==> src/rtl/mainfsm.sv <==
// mainfsm - multicycle processor main control FSM (Moore).
//
// Sequences each instruction through FETCH / DECODE and then the memory,
// ALU or branch path. FETCH and MEMRD can be stretched by MEM_WAIT extra
// cycles (0..7) for slow memory. Write enables are qualified by the
// condition flag, so a failed-condition instruction still walks its full
// state sequence without side effects.
//
// Parameters:
//   MEM_WAIT   extra wait cycles in FETCH and MEMRD (0..7)
// Macro:
//   ILLEGAL_OP_TRAP_EN  when defined, op=11 enters TRAP and the illegal
//                       port exists; otherwise op=11 is a no-op.
// Ports:
//   clk        rising-edge clock
//   reset_n    asynchronous active-low reset
//   op         instruction bits [27:26]
//   funct      instruction bits [25:20]
//   cond_ex    condition-passed flag
//   irwrite, adrsrc, alusrca, aluop   datapath controls
//   alusrcb, resultsrc                datapath mux selects
//   regwrite, memwrite, pcwrite       conditioned write enables
//   illegal    trap indicator (ILLEGAL_OP_TRAP_EN only)

module mainfsm #(
    parameter int unsigned MEM_WAIT = 0
) (
    input  logic       clk,
    input  logic       reset_n,
    input  logic [1:0] op,
    input  logic [5:0] funct,
    input  logic       cond_ex,
    output logic       irwrite,
    output logic       adrsrc,
    output logic       alusrca,
    output logic       aluop,
    output logic [1:0] alusrcb,
    output logic [1:0] resultsrc,
    output logic       regwrite,
    output logic       memwrite,
    output logic       pcwrite
`ifdef ILLEGAL_OP_TRAP_EN
    ,
    output logic       illegal
`endif
);

    typedef enum logic [3:0] {
        FETCH  = 4'd0,
        DECODE = 4'd1,
        MEMADR = 4'd2,
        MEMRD  = 4'd3,
        MEMWB  = 4'd4,
        MEMWR  = 4'd5,
        EXECR  = 4'd6,
        EXECI  = 4'd7,
        ALUWB  = 4'd8,
        BRANCH = 4'd9
`ifdef ILLEGAL_OP_TRAP_EN
        ,
        TRAP   = 4'd10
`endif
    } state_t;

    localparam logic [2:0] WAIT_MAX = 3'(MEM_WAIT);

    state_t     state, next_state;
    logic [2:0] wait_cnt, next_cnt;

    logic regw, memw, nextpc, branch, irw, nowrite;
`ifdef ILLEGAL_OP_TRAP_EN
    logic trap_st;
`endif

    // funct[2:1] carry no control information for this FSM.
    logic unused_funct;
    assign unused_funct = ^funct[2:1];

    always_ff @(posedge clk or negedge reset_n) begin
        if (!reset_n) begin
            state    <= FETCH;
            wait_cnt <= '0;
        end else begin
            state    <= next_state;
            wait_cnt <= next_cnt;
        end
    end

    always_comb begin
        next_state = state;
        next_cnt   = '0;
        irw        = 1'b0;
        adrsrc     = 1'b0;
        alusrca    = 1'b0;
        aluop      = 1'b0;
        alusrcb    = 2'b00;
        resultsrc  = 2'b00;
        regw       = 1'b0;
        memw       = 1'b0;
        nextpc     = 1'b0;
        branch     = 1'b0;
`ifdef ILLEGAL_OP_TRAP_EN
        trap_st    = 1'b0;
`endif
        case (state)
            FETCH: begin
                alusrca   = 1'b1;
                alusrcb   = 2'b10;
                resultsrc = 2'b10;
                if (wait_cnt == WAIT_MAX) begin
                    irw        = 1'b1;
                    nextpc     = 1'b1;
                    next_state = DECODE;
                end else begin
                    next_cnt = wait_cnt + 3'd1;
                end
            end
            DECODE: begin
                alusrca   = 1'b1;
                alusrcb   = 2'b10;
                resultsrc = 2'b10;
                case (op)
                    2'b00:   next_state = funct[5] ? EXECI : EXECR;
                    2'b01:   next_state = MEMADR;
                    2'b10:   next_state = BRANCH;
`ifdef ILLEGAL_OP_TRAP_EN
                    default: next_state = TRAP;
`else
                    default: next_state = FETCH;
`endif
                endcase
            end
            MEMADR: begin
                alusrcb    = 2'b01;
                next_state = funct[0] ? MEMRD : MEMWR;
            end
            MEMRD: begin
                adrsrc = 1'b1;
                if (wait_cnt == WAIT_MAX) begin
                    next_state = MEMWB;
                end else begin
                    next_cnt = wait_cnt + 3'd1;
                end
            end
            MEMWB: begin
                resultsrc  = 2'b01;
                regw       = 1'b1;
                next_state = FETCH;
            end
            MEMWR: begin
                adrsrc     = 1'b1;
                memw       = 1'b1;
                next_state = FETCH;
            end
            EXECR: begin
                aluop      = 1'b1;
                next_state = ALUWB;
            end
            EXECI: begin
                alusrcb    = 2'b01;
                aluop      = 1'b1;
                next_state = ALUWB;
            end
            ALUWB: begin
                regw       = 1'b1;
                next_state = FETCH;
            end
            BRANCH: begin
                alusrcb    = 2'b01;
                resultsrc  = 2'b10;
                branch     = 1'b1;
                next_state = FETCH;
            end
`ifdef ILLEGAL_OP_TRAP_EN
            TRAP: begin
                trap_st    = 1'b1;
                next_state = TRAP;
            end
`endif
            default: next_state = FETCH;
        endcase
    end

    // Compare-class ALU ops (TST/TEQ/CMP/CMN) only set flags.
    assign nowrite  = (op == 2'b00) && (funct[4:3] == 2'b10);

    assign regwrite = regw & cond_ex & ~nowrite;
    assign memwrite = memw & cond_ex;
    // State is forced to FETCH during reset; with MEM_WAIT=0 that is the
    // final FETCH cycle, so the fetch strobes need explicit reset gating.
    assign irwrite  = irw & reset_n;
    assign pcwrite  = (nextpc | (branch & cond_ex)) & reset_n;
`ifdef ILLEGAL_OP_TRAP_EN
    assign illegal  = trap_st & reset_n;
`endif

endmodule
==> config.mk <==
export PLATFORM = asap7
export DESIGN_NAME = mainfsm
export DESIGN_NICKNAME = d
export VERILOG_FILES = /design/src/rtl/mainfsm.sv
export SDC_FILE = /design/constraint.sdc
export NUM_CORES = 1
export LEC_CHECK = 0
export BUFFER_PORTS_ARGS = -buffer_cell BUFx4_ASAP7_75t_R
export CELL_PAD_IN_SITES_DETAIL_PLACEMENT = 1
export CELL_PAD_IN_SITES_GLOBAL_PLACEMENT = 1
export CORE_UTILIZATION = 34
export CORNER = TC
export CTS_BUF_LIST = BUFx16f_ASAP7_75t_R
export CTS_CLUSTER_DIAMETER = 8
export DETAILED_ROUTE_END_ITERATION = 8
export PLACE_DENSITY = 0.79
export SLEW_MARGIN = 20
export SYNTH_ARGS = -nofsm -noshare
export SYNTH_HDL_FRONTEND = slang
export SYNTH_SLANG_ARGS = --single-unit
==> constraint.sdc <==
# times in ps, capacitances in fF
create_clock -name clk -period 220 [get_ports clk]
set_clock_uncertainty 20 [all_clocks]
set_input_delay 44 -clock clk [delete_from_list [all_inputs] [get_ports clk]]
set_output_delay 44 -clock clk [all_outputs]
set_load 3 [all_outputs]
# [Yosys cells after proc, flatten, opt, wreduce, memory -nomap -nowiden]
# Cells that the tools add are included.
[word_totals] regBits=7 latch_bits=0 ram_bits=0 mem_bits_ro=0 input_bits=11 output_inout_bits=11 elab_cells=55 mem_count=0
[op_classes] n_addsub=1 n_mul=0 n_div=0 order_cmp=0 n_eq_ne=14 shifts=0 n_mux=18 bitwise_logic=8 n_reduce_logical=12
[op_table] operator="$pmux W4 S5" n=1
[op_table] operator="$eq A4 B3 Y1 const B" n=4
[op_table] operator="$pmux W4 S3" n=1
[op_table] operator="$reduce_or A2 Y1" n=5
[op_table] operator="$mux W1" n=9
[op_table] operator="$mux W3" n=3
[op_table] operator="$eq A4 B2 Y1 const B" n=2
[op_table] operator="$eq A4 B4 Y1 const B" n=2
[op_table] operator="$mux W4" n=2
[op_table] operator="$pmux W2 S2" n=2
[op_table] operator="$and A1 B1 Y1" n=6
[op_table] operator="$reduce_or A3 Y1" n=2
[op_table] operator="$eq A2 B2 Y1 const B" n=2
[op_table] operator="$eq A4 B1 Y1 const B" n=1
[op_table] operator="$logic_not A4 Y1" n=1
[op_table] operator="$ne A2 B2 Y1 const B" n=2
[op_table] operator="$add A3 B1 Y3 const B" n=1
[op_table] operator="$logic_not A3 Y1" n=1
[op_table] operator="$eq A2 B1 Y1 const B" n=1
[op_table] operator="$logic_not A2 Y1" n=1
[op_table] operator="$reduce_and A2 Y1" n=1
[op_table] operator="$logic_and A1 B1 Y1" n=1
[op_table] operator="$not A1 Y1" n=1
[op_table] operator="$or A1 B1 Y1" n=1

# [Logic depth before layout (Yosys ltp)]
# Gate-level depths: netlist (run 1).
[depth] word_depth=5 mapped_depth=5 depth_no_buf=4

# [Least setup slack after synthesis (run 1)]
# OpenSTA, ideal clock, no wires.
[synth_path] path_kind="reg-to-output" startpoint="reg state[0]" endpoint="out alusrcb[0]" t_arrival_ps=193.2 t_required_ps=156.0 slack_ps=-37.2 path_stages_with_launch=5 n_path_buf=1 cell_sequence="DFFASRHQNx1 > BUFx3 > AND3x1 > AO21x1 > AO32x1"
[synth_via] elab_chain_len=3 word_cells_on_any_way=8 cone_classes="eq/ne: 4; mux: 1; reduce/logical: 3"
[synth_lines] element="start, declared" line="67" source="state_t state, next_state;"
[synth_lines] element="start signal, assigned" line="84" source="state <= next_state;"
[synth_lines] element="$eq A4 B3 Y1, or another cell as far along" line="105" source="case (state)"
[synth_lines] element="$reduce_or A3 Y1 (no source line) / $reduce_or A2 Y1 (equally long branches)"
[synth_lines] element="$pmux W2 S2 (*)" line="105"
[synth_lines] element="end, declared" line="37" source="output logic [1:0] alusrcb,"
# Mark *: on every way between the ends. The rest lies on a longest branch, timed or not.

# [Final worst setup path (run 1)]
[layout_path] startpoint="reg state[2]" endpoint="out adrsrc"
[layout_via] elab_chain_len=3 word_cells_on_any_way=4 cone_classes="eq/ne: 2; mux: 1; reduce/logical: 1"
[layout_lines] element="$eq A4 B2 Y1 / $eq A4 B3 Y1 (equally long branches)" line="105"
[layout_lines] element="$reduce_or A2 Y1 (no source line) (*)"
[layout_lines] element="$mux W1 (*)" line="105"
[layout_lines] element="end, declared" line="34" source="output logic adrsrc,"
# Marked as above.

==> flow_summary.yaml, run 1 <==
critical_path:
  crit_path_end_kind: "primary output"
  cp_slowest_cell: "DFFASRHQNx1"
  regToRegStartpoint: "state[1]$_DFFE_PN0P_"
  r2r_cells: 6
  crit_arrival_ps: 218
  rrSetupSlack_ps: -31
  crit_fanout: 4
  critPathTopFamily: "flip-flops"
  path_buf_inv: 2
  criticalPathCategory: "reg2out"
  required_ps: 156
  reg2reg_to: "wait_cnt[2]$_DFF_PN0_"
  worstSetupStartpointType: "register"
  path_cells: "BUFx3, XOR2x2, AND3x1, BUFx6f"
  slowest_delay_ps: 72
yosys:
  synth-seq-area-share_pct: 31.0
  synth_warnings: 1
  synthArstFlopShare_pct: 100
  synth.cell_area_sq_um: 8.56
  synth_common_cells: "AND3x1 (9), DFFASRHQNx1 (7), OA211x2 (6), AND2x2 (5), INVx1 (5)"
  synth_top_area_share_pct: 31.0
  synth_area_per_cell_sq_um: 0.130
  yosysMostFrequentCell: "AND3x1"
  synthDistinctLibCells: 25
  synth_area_leaders: "DFFASRHQNx1 (31%), AND3x1 (9.2%), OA211x2 (8.2%)"
  ys_ff_latch: 7
  synth_largest_area_cell: "DFFASRHQNx1"
  synth_ff_type: "DFFASRHQNx1"
  syn_inst: 66
timing:
  setup_viol: 18
  setup_tns_ps: -724
  finalWorstSetupSlack_ps: -61.5
  max_freq_mhz: 3550
  slew_headroom_pct: 85.1
  fin_crit_ps: 282
  rsz0062_at_grt: "yes"
  slew_viol_final: 0
  post-route-period-util_pct: 128
  hold_violations: 0
  worst_pin_slew_ps: 47.6
detailed_routing:
  wl_m2_um: 118
  vias: 972
  drt-pass1-iter-count: 2
  routed.top_layer: "M5"
  wl_m3_um: 188
  wl_per_cell_um: 2.25
  ant_nets: 0
  drt-total-wl_um: 355
  route.m4.wl_um: 34
  drtIter0Drc: 3
  drc: 0
  via_per_inst: 6.15
layout:
  syn_to_final_growth_pct: 95.1
  multiInputGateArea_sq_um: 5.38
  final.fill_count: 195
  drive_gt1_share_pct: 66.4
  fin_nets: 134
  ff_latch_area_sq_um: 2.65
  antenna_cells: 0
clocking:
  root_buffer: "BUFx16f"
  cts_tree: "built"
  cts.sinks: 7
  htree_levels: 1
  clock_latency_ps: 34
  numCtsBuffers: 3
  cts_buffer_depth: 2
  cts.clk_slew.worst_paths_ps: 7
floorplan:
  ios: 22
  die_w_um: 7.02
  fp.dieH_um: 7.02
  core_area_sq_um: 24.1
  core.rowCount: 18
  design.die.area_sq_um: 49.2
  start_util_pct: 35.4
pwr:
  ir_drop_mv: 12.4
  totalPowerFinal_mw: 0.495
  p_leak_nw: 18.9
  p_per_area_mw_per_mm2: 29700
flow_run:
  cap_viol_max_count: 0
grt:
  grt-ovfl-total: 0
  grt_pass1_wl_um: 507
  track_usage_pct: 8.68
  grt_max_degree: 9
  grt_pass1_vias: 919
hold_path:
  hold_class: "in2async"
status:
  status: "finished, violations left"
  violations: "setup timing"
placed_design:
  post-place-ws_ps: -28.9
  hpwl_um: 172
  port_buffers: 19
  globalplace.congestion: 0.486
==> layout by cell type (no fill, tap or decap) <==
cell and instances:
BUFx3 25, BUFx6f 20, AND3x1 8, BUFx4 8, DFFASRHQNx1 7, TIEHIx1 7
OA211x2 6, INVx1 5, AND2x2 4, AO32x1 3, XOR2x2 3, BUFx16f 3
AND3x4 2, OA21x2 2, NOR2x1 2, AO21x1 2, AND4x1 2, AND5x2 2
INVx8 1, NAND3x1 1, NOR2x2 1, AND2x4 1, INVx2 1, AND4x2 1
OR3x1 1, OAI21x1 1, OR4x1 1, OR2x2 1, NAND2x1 1
==> routing by layer <==
metal	up-vias	GRT usage [%]
M7	-	0
M6	0	0
M5	0	2.58
M4	13	3.29
M3	68	19.4
M2	551	16.8
M1	340	-
==> cells by family (layout without fill, tap and decap cells) <==
logic type,after synthesis,count (layout),share of synthesized area [%]
AO/OA/AOI/OAI,14,14,18.1
XOR/XNOR,3,3,5.62
buffers and inverters,13,63,12.4
flip-flops,7,7,31.0
other,1,7,0.511
AND/OR/NAND/NOR,28,28,32.4
==> where the power goes <==
part | switching, mW | leakage, nW | internal (mW) | total [mW]
clock network | 0.0221 | 1.56 | 0.0947 | 0.117
logic | 0.138 | 16.3 | 0.195 | 0.333
registers | 0.00661 | 1.06 | 0.0391 | 0.0457
==> state kept, by name, indices dropped and copies added, names as in the netlist <==
name and flops:
state 4, wait_cnt 3
==> worst max path at each step <==
stage | startpoint | cells after the start | slack, ps | end
after detailed placement | state[2]$_DFFE_PN0P_ | 4 | -29 | adrsrc
after global placement | state[3]$_DFFE_PN0P_ | 4 | -27 | regwrite
final | state[2]$_DFFE_PN0P_ | 4 | -62 | adrsrc
after floorplan | state[0]$_DFFE_PN0P_ | 4 | -37 | alusrcb[0]
after global routing | state[2]$_DFFE_PN0P_ | 4 | -67 | adrsrc
after CTS | state[2]$_DFFE_PN0P_ | 4 | -59 | adrsrc
==> cell type report <==
cell class	count	area share [%]
repair buffers	53	35.5
multi-input cells	45	32.2
flip-flops and latches	7	15.9
well taps	36	6.29
clock buffers	3	5.76
inverters	6	2.27
tie cells	7	1.83
clock inverters	1	0.262
==> through the flow <==
step	instances	cell area [sq um]	util, %	hold slack (ps)
5_1_grt	158	16.7	69.1	8.90
3_3_place_gp	143	13.3	55.1	42.7
6_report	158	16.7	69.1	7.60
2_1_floorplan	72	8.89	-	2.84
3_5_place_dp	143	13.3	55.1	43.3
4_1_cts	155	16.1	66.8	7.76
==> repair_timing <==
item | in CTS | in global routing
resized for setup | 31 | 7
setup buffers | 8 | 3
endpoints found under the setup margin | 15 | 18
hold buffers | 0 | 0
pin swaps | 10 | 6
Power figures use the tool's default switching activity.
==> inputs of run 2 (changes only) <==
- CORE_MARGIN: default -> 1.5
==> flow_summary.yaml, run 2 (same netlist as run 1, synthesis figures left out) <==
timing:
  fin_crit_ps: 278
  post-route-period-util_pct: 127
  worst_pin_slew_ps: 40.4
  finalWorstSetupSlack_ps: -58.3
  setup_viol: 18
  hold_violations: 0
  slew_viol_final: 0
  timing.hold.ws_ps: 6.47
  max_freq_mhz: 3590
  slew_headroom_pct: 87.4
  rsz0062_at_grt: "yes"
floorplan:
  core.rowCount: 18
  start_util_pct: 35.4
  fp.dieH_um: 8.02
  ios: 22
  design.die.area_sq_um: 64.3
  die_w_um: 8.02
  core_area_sq_um: 24.1
clocking:
  cts.sinks: 7
  ctsHoldBuffers: 0
  cts_tree: "built"
  root_buffer: "BUFx16f"
  htree_levels: 1
  cts_buffer_depth: 2
  clock_latency_ps: 34
  cts.clk_slew.worst_paths_ps: 7
  numCtsBuffers: 3
detailed_routing:
  wl_m3_um: 145
  ant_nets: 0
  drt-pass1-iter-count: 2
  drc: 0
  routed.top_layer: "M5"
  via_per_inst: 5.67
  route.m4.wl_um: 21
  drt-total-wl_um: 272
  wl_per_cell_um: 1.78
  drtIter0Drc: 42
  vias: 867
  wl_m2_um: 90
pwr:
  ir_drop_mv: 14.2
  p_per_area_mw_per_mm2: 29600
  p_leak_nw: 18.2
  totalPowerFinal_mw: 0.486
  p_seq_share_pct: 9.3
  p_comb_share_pct: 66.5
  power.internal_mw: 0.326
  power.share.clock_pct: 24.1
  p_switching_mw: 0.159
  swShare_pct: 32.8
placed_design:
  post-place-ws_ps: -36.2
  place_area_sq_um: 13.2
  globalplace.congestion: 0.475
  port_buffers: 19
  hpwl_um: 197
critical_path:
  worstSetupStartpointType: "register"
  critPathTopFamily: "flip-flops"
  required_ps: 156
  crit_fanout: 3
  crit_path_end_kind: "primary output"
  path_cells: "INVx1, AND3x1, AO21x1, AO32x1, BUFx6f"
  cp_slowest_cell: "DFFASRHQNx1"
  path_buf_inv: 2
  crit_arrival_ps: 214
  slowest_delay_ps: 68
  criticalPathCategory: "reg2out"
hold_path:
  hold_class: "in2async"
layout:
  syn_to_final_growth_pct: 91.8
  design_area_sq_um: 16.4
  reg.largest.list: "state: 4 flops, wait_cnt: 3 flops"
  utilization_pct: 68.0
  largest-register: "state"
  fin_nets: 129
  final_common_cell: "BUFx6f"
  largest_reg_flops: 4
  antenna_cells: 0
  drive_gt1_share_pct: 65.8
  final_cell_mix: "BUFx6f (20), BUFx3 (19), BUFx4 (8)"
grt:
  track_usage_pct: 5.31
  grt-ovfl-total: 0
  grt_max_degree: 9
  grt_pass1_vias: 860
  grt_pass1_wl_um: 434
flow_run:
  cap_viol_max_count: 0
status:
  status: "finished, violations left"
  violations: "setup timing"
run 2: cell count changes in the layout (fill, tap and decap cells not counted), sizes merged:
cell	previous run	this run
BUF	56	51
run 2: worst register-to-register path: stages, from the launching register on:
cell	delay [ps]
DFFASRHQNx1	64
BUFx3	33
INVx8	11
BUFx6f	17
BUFx6f	16
NAND2x1	8
OA211x2	36
OA211x2	33
run 2: final timing paths:
kind,cells after the start,slack (ps),startpoint,end
min reg2reg,3,73,wait_cnt[2]$_DFF_PN0_,wait_cnt[2]$_DFF_PN0_
max reg2reg,7,-25,state[0]$_DFFE_PN0P_,state[1]$_DFFE_PN0P_
max in group asynchronous,2,159,reset_n,wait_cnt[1]$_DFF_PN0_
min,2,6,reset_n,state[2]$_DFFE_PN0P_
min in group clk,4,54,funct[0],state[2]$_DFFE_PN0P_
max,5,-58,state[1]$_DFFE_PN0P_,alusrcb[0]
run 2: power by group through the flow:
stage	sequential [mW]	combinational [mW]	clock [mW]
3_5_place_dp	0.0504	0.239	0
5_1_grt	0.0460	0.332	0.121
2_1_floorplan	0.0504	0.155	0
6_report	0.0454	0.323	0.117
4_1_cts	0.0453	0.321	0.118
3_3_place_gp	0.0500	0.237	0
run 2: metal layers:
| metal | global-route usage, % | vias up |
|---|---|---|
| M7 | 0 | - |
| M6 | 0 | 0 |
| M5 | 2.46 | 0 |
| M4 | 2.23 | 16 |
| M3 | 11.5 | 46 |
| M2 | 9.53 | 475 |
| M1 | - | 330 |
run 2: layout make-up:
cell class / instances / area (sq um)
Fill cell: 185 / 7.73
Timing Repair Buffer: 48 / 5.51
Multi-Input combinational cell: 45 / 5.50
Sequential cell: 7 / 2.65
Tap cell: 36 / 1.05
Clock buffer: 3 / 0.962
Inverter: 6 / 0.394
Tie cell: 7 / 0.306
Clock inverter: 1 / 0.0437
run 2: per-stage QoR:
stage / cells / setup TNS [ps]
after global placement: 142 / -304
after global routing: 153 / -698
after CTS: 152 / -642
final: 153 / -612
after detailed placement: 142 / -355
after floorplan: 72 / -86.4
run 2: what timing repair did:
action | 4_1_cts | 5_1_grt
endpoints found under the hold margin | 0 | 0
endpoints found under the setup margin | 18 | 18
pin swaps | 14 | 9
resized for setup | 40 | 5
setup buffers | 6 | 5
==> inputs of run 3 (changes only) <==
- SKIP_CTS_REPAIR_TIMING: default -> 1
==> flow_summary.yaml, run 3 (same netlist as run 1, synthesis figures left out) <==
detailed_routing:
  drt-pass1-iter-count: 2
  vias: 848
  ant_nets: 0
  via_per_inst: 5.47
  route.m4.wl_um: 20
  wl_per_cell_um: 1.77
  drtIter0Drc: 20
  drt-total-wl_um: 274
  wl_m2_um: 91
  drc: 0
  wl_m3_um: 146
floorplan:
  design.die.area_sq_um: 64.3
  core.rowCount: 18
  core_area_sq_um: 24.1
  start_util_pct: 35.4
  ios: 22
  die_w_um: 8.02
  fp.dieH_um: 8.02
layout:
  fin_nets: 131
  reg.largest.list: "state: 4 flops, wait_cnt: 3 flops"
  antenna_cells: 0
  final_common_cell: "BUFx3"
  final_cell_mix: "BUFx3 (22), BUFx6f (20), BUFx4 (8)"
  largest_reg_flops: 4
  fin_cells: 155
  drive_gt1_share_pct: 67.2
  largest-register: "state"
  syn_to_final_growth_pct: 93.5
timing:
  fin_crit_ps: 277
  hold_violations: 0
  max_freq_mhz: 3610
  slew_viol_final: 0
  finalWorstSetupSlack_ps: -57.3
  rsz0062_at_grt: "yes"
  worst_pin_slew_ps: 54.3
  slew_headroom_pct: 83.0
  timing.hold.ws_ps: 5.88
  post-route-period-util_pct: 126
  setup_viol: 18
critical_path:
  crit_arrival_ps: 213
  regToRegStartpoint: "state[0]$_DFFE_PN0P_"
  worstSetupStartpointType: "register"
  cp_slowest_cell: "DFFASRHQNx1"
  crit_fanout: 3
  criticalPathCategory: "reg2out"
  slowest_delay_ps: 67
  crit_path_end_kind: "primary output"
  path_cells: "INVx1, AND3x1, AO21x1, AO32x1, BUFx6f"
  crit_start: "state[1]$_DFFE_PN0P_"
  required_ps: 156
grt:
  grt.busiest_layer: "M3"
  grt_util_m4_pct: 1.80
  grt-ovfl-total: 0
  use_m2_pct: 8.32
  grt_pass1_vias: 849
  use_m3_pct: 10.3
  track_usage_pct: 4.80
  grt_max_degree: 10
  grt_pass1_wl_um: 391
flow_run:
  cap_viol_max_count: 0
pwr:
  ir_drop_mv: 14.2
  p_leak_nw: 18.4
  p_per_area_mw_per_mm2: 29300
clocking:
  cts_buffer_depth: 2
  cts.clk_slew.worst_paths_ps: 7
  root_buffer: "BUFx16f"
  htree_levels: 1
  numCtsBuffers: 3
  cts_tree: "built"
  clock_latency_ps: 34
  cts.sinks: 7
hold_path:
  hold_class: "in2async"
placed_design:
  placed_cells: 142
  hpwl_um: 197
  globalplace.congestion: 0.475
  port_buffers: 19
status:
  violations: "setup timing"
  status: "finished, violations left"
==> run 3: stage by stage <==
stage          worst slack [ps]  setup TNS, ps  util (%)  power (mW)  area, sq um
5_1_grt                   -64.1           -859      68.6       0.500         16.6
4_1_cts                   -73.7           -773      58.7       0.408         14.2
3_3_place_gp              -31.6           -304      54.5       0.287         13.2
2_1_floorplan             -36.7          -86.4         -       0.205         8.89
6_report                  -57.3           -761      68.6       0.485         16.6
3_5_place_dp              -36.2           -355      54.5       0.290         13.2
==> run 3: power by group <==
group	total, mW	internal [mW]	switching, mW
registers	0.0477	0.0391	0.00859
clock network	0.117	0.0947	0.0226
logic	0.320	0.192	0.128
==> run 3: area by class of cell <==
type / instances / area (sq um)
repair buffers: 50 / 5.66
clock buffers: 3 / 0.962
multi-input cells: 45 / 5.50
inverters: 6 / 0.394
fillers: 194 / 7.58
clock inverters: 1 / 0.0437
well taps: 36 / 1.05
flip-flops and latches: 7 / 2.65
tie cells: 7 / 0.306
==> run 3: path summary, 6_finish.rpt <==
check,endpoint,slack (ps),cells after the start
hold / removal,state[3]$_DFFE_PN0P_,6,2
max in group asynchronous,state[0]$_DFFE_PN0P_,159,2
hold reg to reg,wait_cnt[2]$_DFF_PN0_,77,3
setup / recovery,alusrcb[0],-57,5
min in group clk,state[2]$_DFFE_PN0P_,55,4
setup reg to reg,state[1]$_DFFE_PN0P_,-38,7
==> run 3: layer usage <==
metal  vias to the layer above  part of all wire (%)
M6                           0                     0
M1                         334                     -
M3                          42                    53
M4                          16                   7.3
M7                           -                     0
M2                         456                    33
M5                           0                   5.8
==> run 3: critical path: cells and delay by family, from the launching register on <==
family          cells  cell delay [ps]
simple gates        1               20
flops               1               67
compound gates      2               54
buf+inv             2               37
